[src/rtl/mips_core_pkg.sv]
`default_nettype none
// ============================================================================
//  Module   : mips_core_pkg
//  Brief    : Shared types for the operand forwarding / scoreboard slice.
//  Revision : 1.0 - initial release
// ============================================================================
package mips_core_pkg;

    typedef logic [4:0] MipsReg;

    localparam int NUM_REGS    = 32;
    localparam int LAT_WIDTH   = 3;
    localparam int OWNER_WIDTH = 32;

    // Owner is stored at full width; narrower instruction ids are zero-extended.
    typedef struct packed {
        logic                   busy;
        logic [LAT_WIDTH-1:0]   count;
        logic [OWNER_WIDTH-1:0] owner;
    } sb_entry_t;

    function automatic logic [LAT_WIDTH-1:0] lat_dec(input logic [LAT_WIDTH-1:0] cnt);
        return (cnt == '0) ? '0 : cnt - LAT_WIDTH'(1);
    endfunction

endpackage
`default_nettype wire

[src/rtl/forward_scoreboard_if.sv]
`default_nettype none
// ============================================================================
//  Module   : forward_scoreboard_if
//  Brief    : Issue handshake and writer-retirement bundle for the scoreboard.
//  Revision : 1.0 - initial release
// ============================================================================
interface forward_scoreboard_if
    import mips_core_pkg::*;
#(
    parameter int ID_WIDTH = 20
);
    logic                issue_valid;
    logic                issue_ready;
    logic                issue_uses_rw;
    logic                issue_is_load;
    MipsReg              issue_rw_addr;
    logic [ID_WIDTH-1:0] issue_id;

    logic                wb_valid;
    MipsReg              wb_rw_addr;
    logic [ID_WIDTH-1:0] wb_id;

    modport master (
        output issue_valid, issue_uses_rw, issue_is_load, issue_rw_addr, issue_id,
        output wb_valid, wb_rw_addr, wb_id,
        input  issue_ready
    );

    modport slave (
        input  issue_valid, issue_uses_rw, issue_is_load, issue_rw_addr, issue_id,
        input  wb_valid, wb_rw_addr, wb_id,
        output issue_ready
    );
endinterface
`default_nettype wire

[src/rtl/forward_select.sv]
`default_nettype none
// ============================================================================
//  Module   : forward_select
//  Brief    : Per-read-port bypass mux; youngest matching stage wins.
//  Revision : 1.0 - initial release
// ============================================================================
module forward_select
    import mips_core_pkg::*;
#(
    parameter int NUM_STAGES = 3
)(
    input  MipsReg                         i_rd_addr,
    input  logic [31:0]                    i_rf_data,
    input  logic [NUM_STAGES-1:0]          i_st_valid,
    input  logic [NUM_STAGES-1:0]          i_st_uses_rw,
    input  MipsReg [NUM_STAGES-1:0]        i_st_rw_addr,
    input  logic [NUM_STAGES-1:0][31:0]    i_st_data,
    output logic [31:0]                    o_fwd_data
);
    // Scan oldest to youngest so the lowest-index match overwrites last.
    always_comb begin
        o_fwd_data = i_rf_data;
        for (int s = NUM_STAGES - 1; s >= 0; s--) begin
            if (i_st_valid[s] && i_st_uses_rw[s] && (i_st_rw_addr[s] == i_rd_addr)) begin
                o_fwd_data = i_st_data[s];
            end
        end
        if (i_rd_addr == '0) begin
            o_fwd_data = '0;
        end
    end
endmodule
`default_nettype wire

[src/rtl/forward_scoreboard.sv]
`default_nettype none
// ============================================================================
//  Module   : forward_scoreboard
//  Brief    : Register scoreboard with latency countdown, hazard/stall
//             generation and per-port operand forwarding.
//  Revision : 1.0 - initial release
// ============================================================================
module forward_scoreboard
    import mips_core_pkg::*;
#(
    parameter int NUM_READ   = 2,
    parameter int NUM_STAGES = 3,
    parameter int ALU_LAT    = 0,
    parameter int LOAD_LAT   = 1,
    parameter int ID_WIDTH   = 20
)(
    input  logic                          clk,
    input  logic                          rst,
    forward_scoreboard_if.slave           bus,
    input  logic [NUM_READ-1:0]           rd_uses,
    input  MipsReg [NUM_READ-1:0]         rd_addr,
    input  logic [NUM_READ-1:0][31:0]     rf_data,
    output logic [NUM_READ-1:0][31:0]     fwd_data,
    input  logic [NUM_STAGES-1:0]         st_valid,
    input  logic [NUM_STAGES-1:0]         st_uses_rw,
    input  MipsReg [NUM_STAGES-1:0]       st_rw_addr,
    input  logic [NUM_STAGES-1:0][31:0]   st_data,
    input  logic                          flush,
    output logic [NUM_READ-1:0]           hazard,
    output logic                          stall,
    output logic [31:0]                   stall_cycles
);
    localparam logic [LAT_WIDTH-1:0] c_alu_cnt  = LAT_WIDTH'(ALU_LAT);
    localparam logic [LAT_WIDTH-1:0] c_load_cnt = LAT_WIDTH'(LOAD_LAT);

    sb_entry_t              r_sb      [NUM_REGS];
    sb_entry_t              w_sb_next [NUM_REGS];
    logic [31:0]            r_stall_cycles;
    logic                   w_fire;
    logic                   w_issue_writes;
    logic [LAT_WIDTH-1:0]   w_issue_cnt;
    logic [OWNER_WIDTH-1:0] w_issue_owner;
    logic [OWNER_WIDTH-1:0] w_wb_owner;

    assign w_fire         = bus.issue_valid & bus.issue_ready & ~flush;
    assign w_issue_writes = w_fire & bus.issue_uses_rw & (bus.issue_rw_addr != '0);
    assign w_issue_cnt    = bus.issue_is_load ? c_load_cnt : c_alu_cnt;
    assign w_issue_owner  = OWNER_WIDTH'(bus.issue_id);
    assign w_wb_owner     = OWNER_WIDTH'(bus.wb_id);

    // Retirement is applied before issue so a same-cycle reissue keeps the entry.
    always_comb begin
        for (int e = 0; e < NUM_REGS; e++) begin
            w_sb_next[e] = r_sb[e];
            if (r_sb[e].busy) begin
                w_sb_next[e].count = lat_dec(r_sb[e].count);
            end
            if (bus.wb_valid && (bus.wb_rw_addr == MipsReg'(e)) &&
                (r_sb[e].owner == w_wb_owner)) begin
                w_sb_next[e].busy = 1'b0;
            end
            if (w_issue_writes && (bus.issue_rw_addr == MipsReg'(e))) begin
                w_sb_next[e].busy  = 1'b1;
                w_sb_next[e].count = w_issue_cnt;
                w_sb_next[e].owner = w_issue_owner;
            end
        end
    end

    always_ff @(posedge clk or posedge rst) begin
        if (rst) begin
            for (int e = 0; e < NUM_REGS; e++) begin
                r_sb[e] <= '0;
            end
            r_stall_cycles <= '0;
        end else begin
            for (int e = 0; e < NUM_REGS; e++) begin
                r_sb[e] <= w_sb_next[e];
            end
            if (stall && (r_stall_cycles != '1)) begin
                r_stall_cycles <= r_stall_cycles + 32'd1;
            end
        end
    end

    always_comb begin
        hazard = '0;
        for (int i = 0; i < NUM_READ; i++) begin
            hazard[i] = rd_uses[i] && (rd_addr[i] != '0) &&
                        r_sb[rd_addr[i]].busy && (r_sb[rd_addr[i]].count != '0);
        end
    end

    assign stall           = |hazard;
    assign bus.issue_ready = ~stall;
    assign stall_cycles    = r_stall_cycles;

    generate
        for (genvar p = 0; p < NUM_READ; p++) begin : g_fwd
            forward_select #(
                .NUM_STAGES (NUM_STAGES)
            ) u_forward_select (
                .i_rd_addr    (rd_addr[p]),
                .i_rf_data    (rf_data[p]),
                .i_st_valid   (st_valid),
                .i_st_uses_rw (st_uses_rw),
                .i_st_rw_addr (st_rw_addr),
                .i_st_data    (st_data),
                .o_fwd_data   (fwd_data[p])
            );
        end
    endgenerate

endmodule
`default_nettype wire

[src/flat_wrapper.sv]
// flat-port wrapper written by rule: the top's interface ports become plain ports
module forward_scoreboard_flat import mips_core_pkg::*;
#(
    parameter int NUM_READ   = 2,
    parameter int NUM_STAGES = 3,
    parameter int ALU_LAT    = 0,
    parameter int LOAD_LAT   = 1,
    parameter int ID_WIDTH   = 20
)
  (clk, rst, rd_uses, rd_addr, rf_data, fwd_data, st_valid, st_uses_rw, st_rw_addr, st_data, flush, hazard, stall, stall_cycles, bus_issue_valid, bus_issue_uses_rw, bus_issue_is_load, bus_issue_rw_addr, bus_issue_id, bus_wb_valid, bus_wb_rw_addr, bus_wb_id, bus_issue_ready);
  forward_scoreboard_if #(.ID_WIDTH(ID_WIDTH)) bus_i ();
  input  logic clk;
  input  logic rst;
  input  logic [NUM_READ-1:0] rd_uses;
  input  MipsReg [NUM_READ-1:0] rd_addr;
  input  logic [NUM_READ-1:0][31:0] rf_data;
  output logic [NUM_READ-1:0][31:0] fwd_data;
  input  logic [NUM_STAGES-1:0] st_valid;
  input  logic [NUM_STAGES-1:0] st_uses_rw;
  input  MipsReg [NUM_STAGES-1:0] st_rw_addr;
  input  logic [NUM_STAGES-1:0][31:0] st_data;
  input  logic flush;
  output logic [NUM_READ-1:0] hazard;
  output logic stall;
  output logic [31:0] stall_cycles;
  input wire logic [$bits(bus_i.issue_valid)-1:0] bus_issue_valid;
  input wire logic [$bits(bus_i.issue_uses_rw)-1:0] bus_issue_uses_rw;
  input wire logic [$bits(bus_i.issue_is_load)-1:0] bus_issue_is_load;
  input wire logic [$bits(bus_i.issue_rw_addr)-1:0] bus_issue_rw_addr;
  input wire logic [$bits(bus_i.issue_id)-1:0] bus_issue_id;
  input wire logic [$bits(bus_i.wb_valid)-1:0] bus_wb_valid;
  input wire logic [$bits(bus_i.wb_rw_addr)-1:0] bus_wb_rw_addr;
  input wire logic [$bits(bus_i.wb_id)-1:0] bus_wb_id;
  output wire logic [$bits(bus_i.issue_ready)-1:0] bus_issue_ready;
  assign bus_i.issue_valid = bus_issue_valid;
  assign bus_i.issue_uses_rw = bus_issue_uses_rw;
  assign bus_i.issue_is_load = bus_issue_is_load;
  assign bus_i.issue_rw_addr = bus_issue_rw_addr;
  assign bus_i.issue_id = bus_issue_id;
  assign bus_i.wb_valid = bus_wb_valid;
  assign bus_i.wb_rw_addr = bus_wb_rw_addr;
  assign bus_i.wb_id = bus_wb_id;
  assign bus_issue_ready = bus_i.issue_ready;
  forward_scoreboard #(.NUM_READ(NUM_READ), .NUM_STAGES(NUM_STAGES), .ALU_LAT(ALU_LAT), .LOAD_LAT(LOAD_LAT), .ID_WIDTH(ID_WIDTH)) u_core (.clk(clk), .rst(rst), .bus(bus_i), .rd_uses(rd_uses), .rd_addr(rd_addr), .rf_data(rf_data), .fwd_data(fwd_data), .st_valid(st_valid), .st_uses_rw(st_uses_rw), .st_rw_addr(st_rw_addr), .st_data(st_data), .flush(flush), .hazard(hazard), .stall(stall), .stall_cycles(stall_cycles));
endmodule
[config.mk]
export PLATFORM = asap7
export DESIGN_NAME = forward_scoreboard_flat
export DESIGN_NICKNAME = d
export VERILOG_FILES = /design/src/rtl/mips_core_pkg.sv /design/src/rtl/forward_scoreboard_if.sv /design/src/rtl/forward_select.sv /design/src/rtl/forward_scoreboard.sv /design/src/flat_wrapper.sv
export SDC_FILE = /design/constraint.sdc
export NUM_CORES = 2
export LEC_CHECK = 0
export ABC_AREA = 1
export BUFFER_PORTS_ARGS = -buffer_cell BUFx2_ASAP7_75t_R
export CAP_MARGIN = 25
export CORE_UTILIZATION = 67
export CORNER = BC
export CTS_CLUSTER_SIZE = 40
export DETAILED_ROUTE_END_ITERATION = 10
export PLACE_DENSITY = 0.95
export REMOVE_ABC_BUFFERS = 1
export SETUP_SLACK_MARGIN = 20.0
export SYNTH_ARGS = -nofsm -noshare
export SYNTH_HDL_FRONTEND = slang
export SYNTH_SLANG_ARGS = --single-unit
[constraint.sdc]
# times in ps, capacitances in fF
create_clock -name clk -period 2330 [get_ports clk]
set_clock_uncertainty 20 [all_clocks]
set_input_delay 116.5 -clock clk [delete_from_list [all_inputs] [get_ports clk]]
set_output_delay 116.5 -clock clk [all_outputs]
set_load 0.5 [all_outputs]
==> flow_metrics.py <==
metrics = {
    "status": {
        "status": "complete, but fails checks",
        "violations": "max-slew violations",
    },
    "placed_design": {
        "hpwl_mm": 14.07,
        "gp_congestion": 0.6539,
        "io_buffer_count": 349,
    },
    "clock_network": {
        "clk_latency_ps": 84,
        "ctsLongestPathBuffers": 3,
        "cts-htree-levels": 2,
        "clk_pin_slew_ps": 17,
        "root_buffer": "BUFx8",
        "cts_tree": "done",
        "clkSinkCount": 776,
        "cts_resized": 0,
        "cts-buffers-inserted": 40,
        "cts_setup_buffers": 0,
        "cts_hold_buf": 0,
    },
    "yosys": {
        "synth_top_area_share_pct": 38.33,
        "synth_cells": 5629,
        "async_flop_share_pct": 100.0,
        "synth.largest_area_cell": "DFFASRHQNx1",
        "ys_top_cells_by_count": "776 x DFFASRHQNx1, 594 x NOR2x1, 593 x NAND2x1",
        "yosysSeqAreaShare_pct": 38.33,
        "synth.distinct_cells": 44,
        "synthTopCellsByArea": "DFFASRHQNx1 38%, OAI21x1 7.0%, NOR2x1 6.8%",
        "syn_area_per_cell_um2": 0.1363,
        "yosysMostFrequentCell": "DFFASRHQNx1",
        "synth.cell_area_um2": 767.4,
        "synth-warning-count": 1,
        "ys_ff_latch": 776,
        "synth_flop_cell": "DFFASRHQNx1",
    },
    "worst_setup_path": {
        "reg2reg_from": "u_core.r_sb[719]",
        "crit_fanout": 132,
        "crit_arrival_ps": 834,
        "cpMostUsedCell": "OAI21x1",
        "reg2regPathDepth": 13,
        "rrSetupSlack_ps": 1688,
        "end_kind": "register",
        "worst_path_largest_cell_delay_ps": 119,
        "crit_type": "in2reg",
        "required_ps": 2375,
        "path_cells": "BUFx2 -> INVx3 -> NOR2x2 -> OAI21x1 -> NAND2x1 -> NOR3x1 -> OAI21x1 -> AOI21x1 -> NOR2x1 -> NAND2x2 -> NAND3x2 -> BUFx6f -> NOR2x2 -> NAND2x1 -> OAI21x1",
        "regToRegEndpoint": "u_core.r_sb[157]",
        "cpMaxStageDelayCell": "NOR2x2",
        "start_kind": "input port",
    },
    "timing": {
        "fin_crit_ps": 788.4,
        "slew_viol_final": 164,
        "max_slew.worst_pin.slew_ps": 349.6,
        "setup-tns-final_ps": 0,
        "max_freq_mhz": 1268,
        "fin_crit_sh_pct": 33.84,
        "setup_viol": 0,
        "finalHoldViolations": 0,
        "max_slew_margin_pct": -9.251,
        "rsz0062_at_grt": "false",
    },
    "drt": {
        "avgRoutedWirePerCell_um": 3.200,
        "wl_mm": 21.56,
        "vias": 58761,
        "drt_iter0_drc": 1998,
        "drcViolationCount": 0,
        "firstDrtPassIters": 6,
        "ant_nets": 0,
        "avgViaCountPerCell": 8.722,
    },
    "floorplan": {
        "dieWidth_um": 35.84,
        "die_h_um": 35.84,
        "dieArea_um2": 1285,
        "ios": 350,
        "core-area_um2": 1141,
        "start_util_pct": 67.26,
        "num_rows": 125,
    },
    "power_and_ir_drop": {
        "p_per_area_nw_per_um2": 1538,
        "ir_drop_mv": 0.8047,
        "leakagePower_nw": 460.9,
    },
    "job": {
        "drv_cap": 0,
    },
    "global_routing": {
        "grt_pass1_wl_mm": 30.88,
        "grt_overflow_total": 0,
        "grt_max_degree": 133,
        "grt_usage_pct": 19.59,
        "grt_pass1_vias": 50756,
    },
    "finish": {
        "final_nets": 6642,
        "diodes": 0,
        "post-route-util_pct": 72.18,
        "drive_gt1_share_pct": 20.98,
        "area_growth_pct": 7.317,
    },
    "worst_hold_path": {
        "whs_endpoint": "u_core.r_sb[266]",
        "worstHoldStart": "u_core.r_sb[266]",
        "hold_depth": 1,
        "min_path_type": "reg2reg",
    },
}
-- sequential cells by signal, indices dropped and copies added, names as in the netlist --
name and count:
u_core.r_sb 744, u_core.stall_cycles 32
-- metal layers --
layer  GRT usage (%)  vias up  routed length [um]  share of wire [%]
M1                 -    19639                   -                  -
M6          0.009738        8                  40               0.19
M3             40.12     7422               10490                 49
M4             8.612      728                4997                 23
M7            0.1735        -                  22               0.10
M2             42.62    30916                5103                 24
M5             5.039       48                 902                4.2
-- critical path, delay by kind of cell --
kind	cells	cell delay (ps)
compound gates	4	50
buf+inv	3	159
simple gates	8	319
-- area by class of cell --
| type | instances | area [um2] |
|---|---|---|
| flip-flops and latches | 776 | 294.2 |
| clock inverters | 18 | 1.895 |
| repair buffers | 397 | 30.81 |
| fillers | 4866 | 317.4 |
| well taps | 313 | 9.127 |
| inverters | 510 | 22.57 |
| clock buffers | 56 | 15.41 |
| multi-input cells | 3891 | 415.6 |
| tie cells | 776 | 33.94 |
-- stage by stage --
stage          hold slack [ps]  area, um2  total power, W  setup WS, ps  cells
2_1_floorplan            16.93      766.1       0.0008462         693.7   5953
3_3_place_gp             18.28      805.0       0.0008795          1586   6659
3_5_place_dp             18.28      805.2       0.0008867          1572   6660
4_1_cts                  18.59      822.5        0.001252          1663   6734
5_1_grt                  19.29      823.5        0.001285          1564   6737
6_report                 18.68      823.5        0.001266          1542   6737
-- how the worst max path moves through the flow --
stage / from / to / slack [ps] / cells past startpoint
after global placement: rd_addr[5] / u_core.r_sb[681] / 1586 / 15
after global routing: rd_addr[5] / u_core.r_sb[151] / 1564 / 15
after floorplan: rst / u_core.r_sb[0] / 694 / 1
final: rd_addr[5] / u_core.r_sb[157] / 1542 / 15
after detailed placement: rd_addr[5] / u_core.r_sb[681] / 1572 / 15
after CTS: rd_addr[5] / u_core.r_sb[844] / 1663 / 15
-- report_power, final --
group	internal (W)	switching, W	total (W)
Combinational	0.000155	0.000174	0.000329
Clock	0.000192	0.000188	0.000380
Sequential	0.000500	0.0000575	0.000557
-- placed cells by master, fill, tap and decap left out, drive strengths merged, types with 179 or more instances in the layout --
| cell | Yosys | layout |
|---|---|---|
| AO21 | 289 | 289 |
| DFFASRHQN | 776 | 776 |
| NAND2 | 598 | 598 |
| AND3 | 369 | 369 |
| TIEHI | 1 | 776 |
| OAI21 | 461 | 461 |
| BUF | 451 | 453 |
| NOR2 | 617 | 617 |
| OA21 | 375 | 375 |
| INV | 510 | 527 |
| AOI21 | 179 | 179 |
-- logic make-up after synthesis --
kind of cell	count (synthesis)	synth area share [%]
flip-flops	776	38.33
AO/OA/AOI/OAI	1664	24.53
XOR/XNOR	323	6.751
AND/OR/NAND/NOR	1904	22.86
other	1	0.005700
buffers and inverters	961	7.520
No activity file was read; power rests on OpenSTA's default activity.
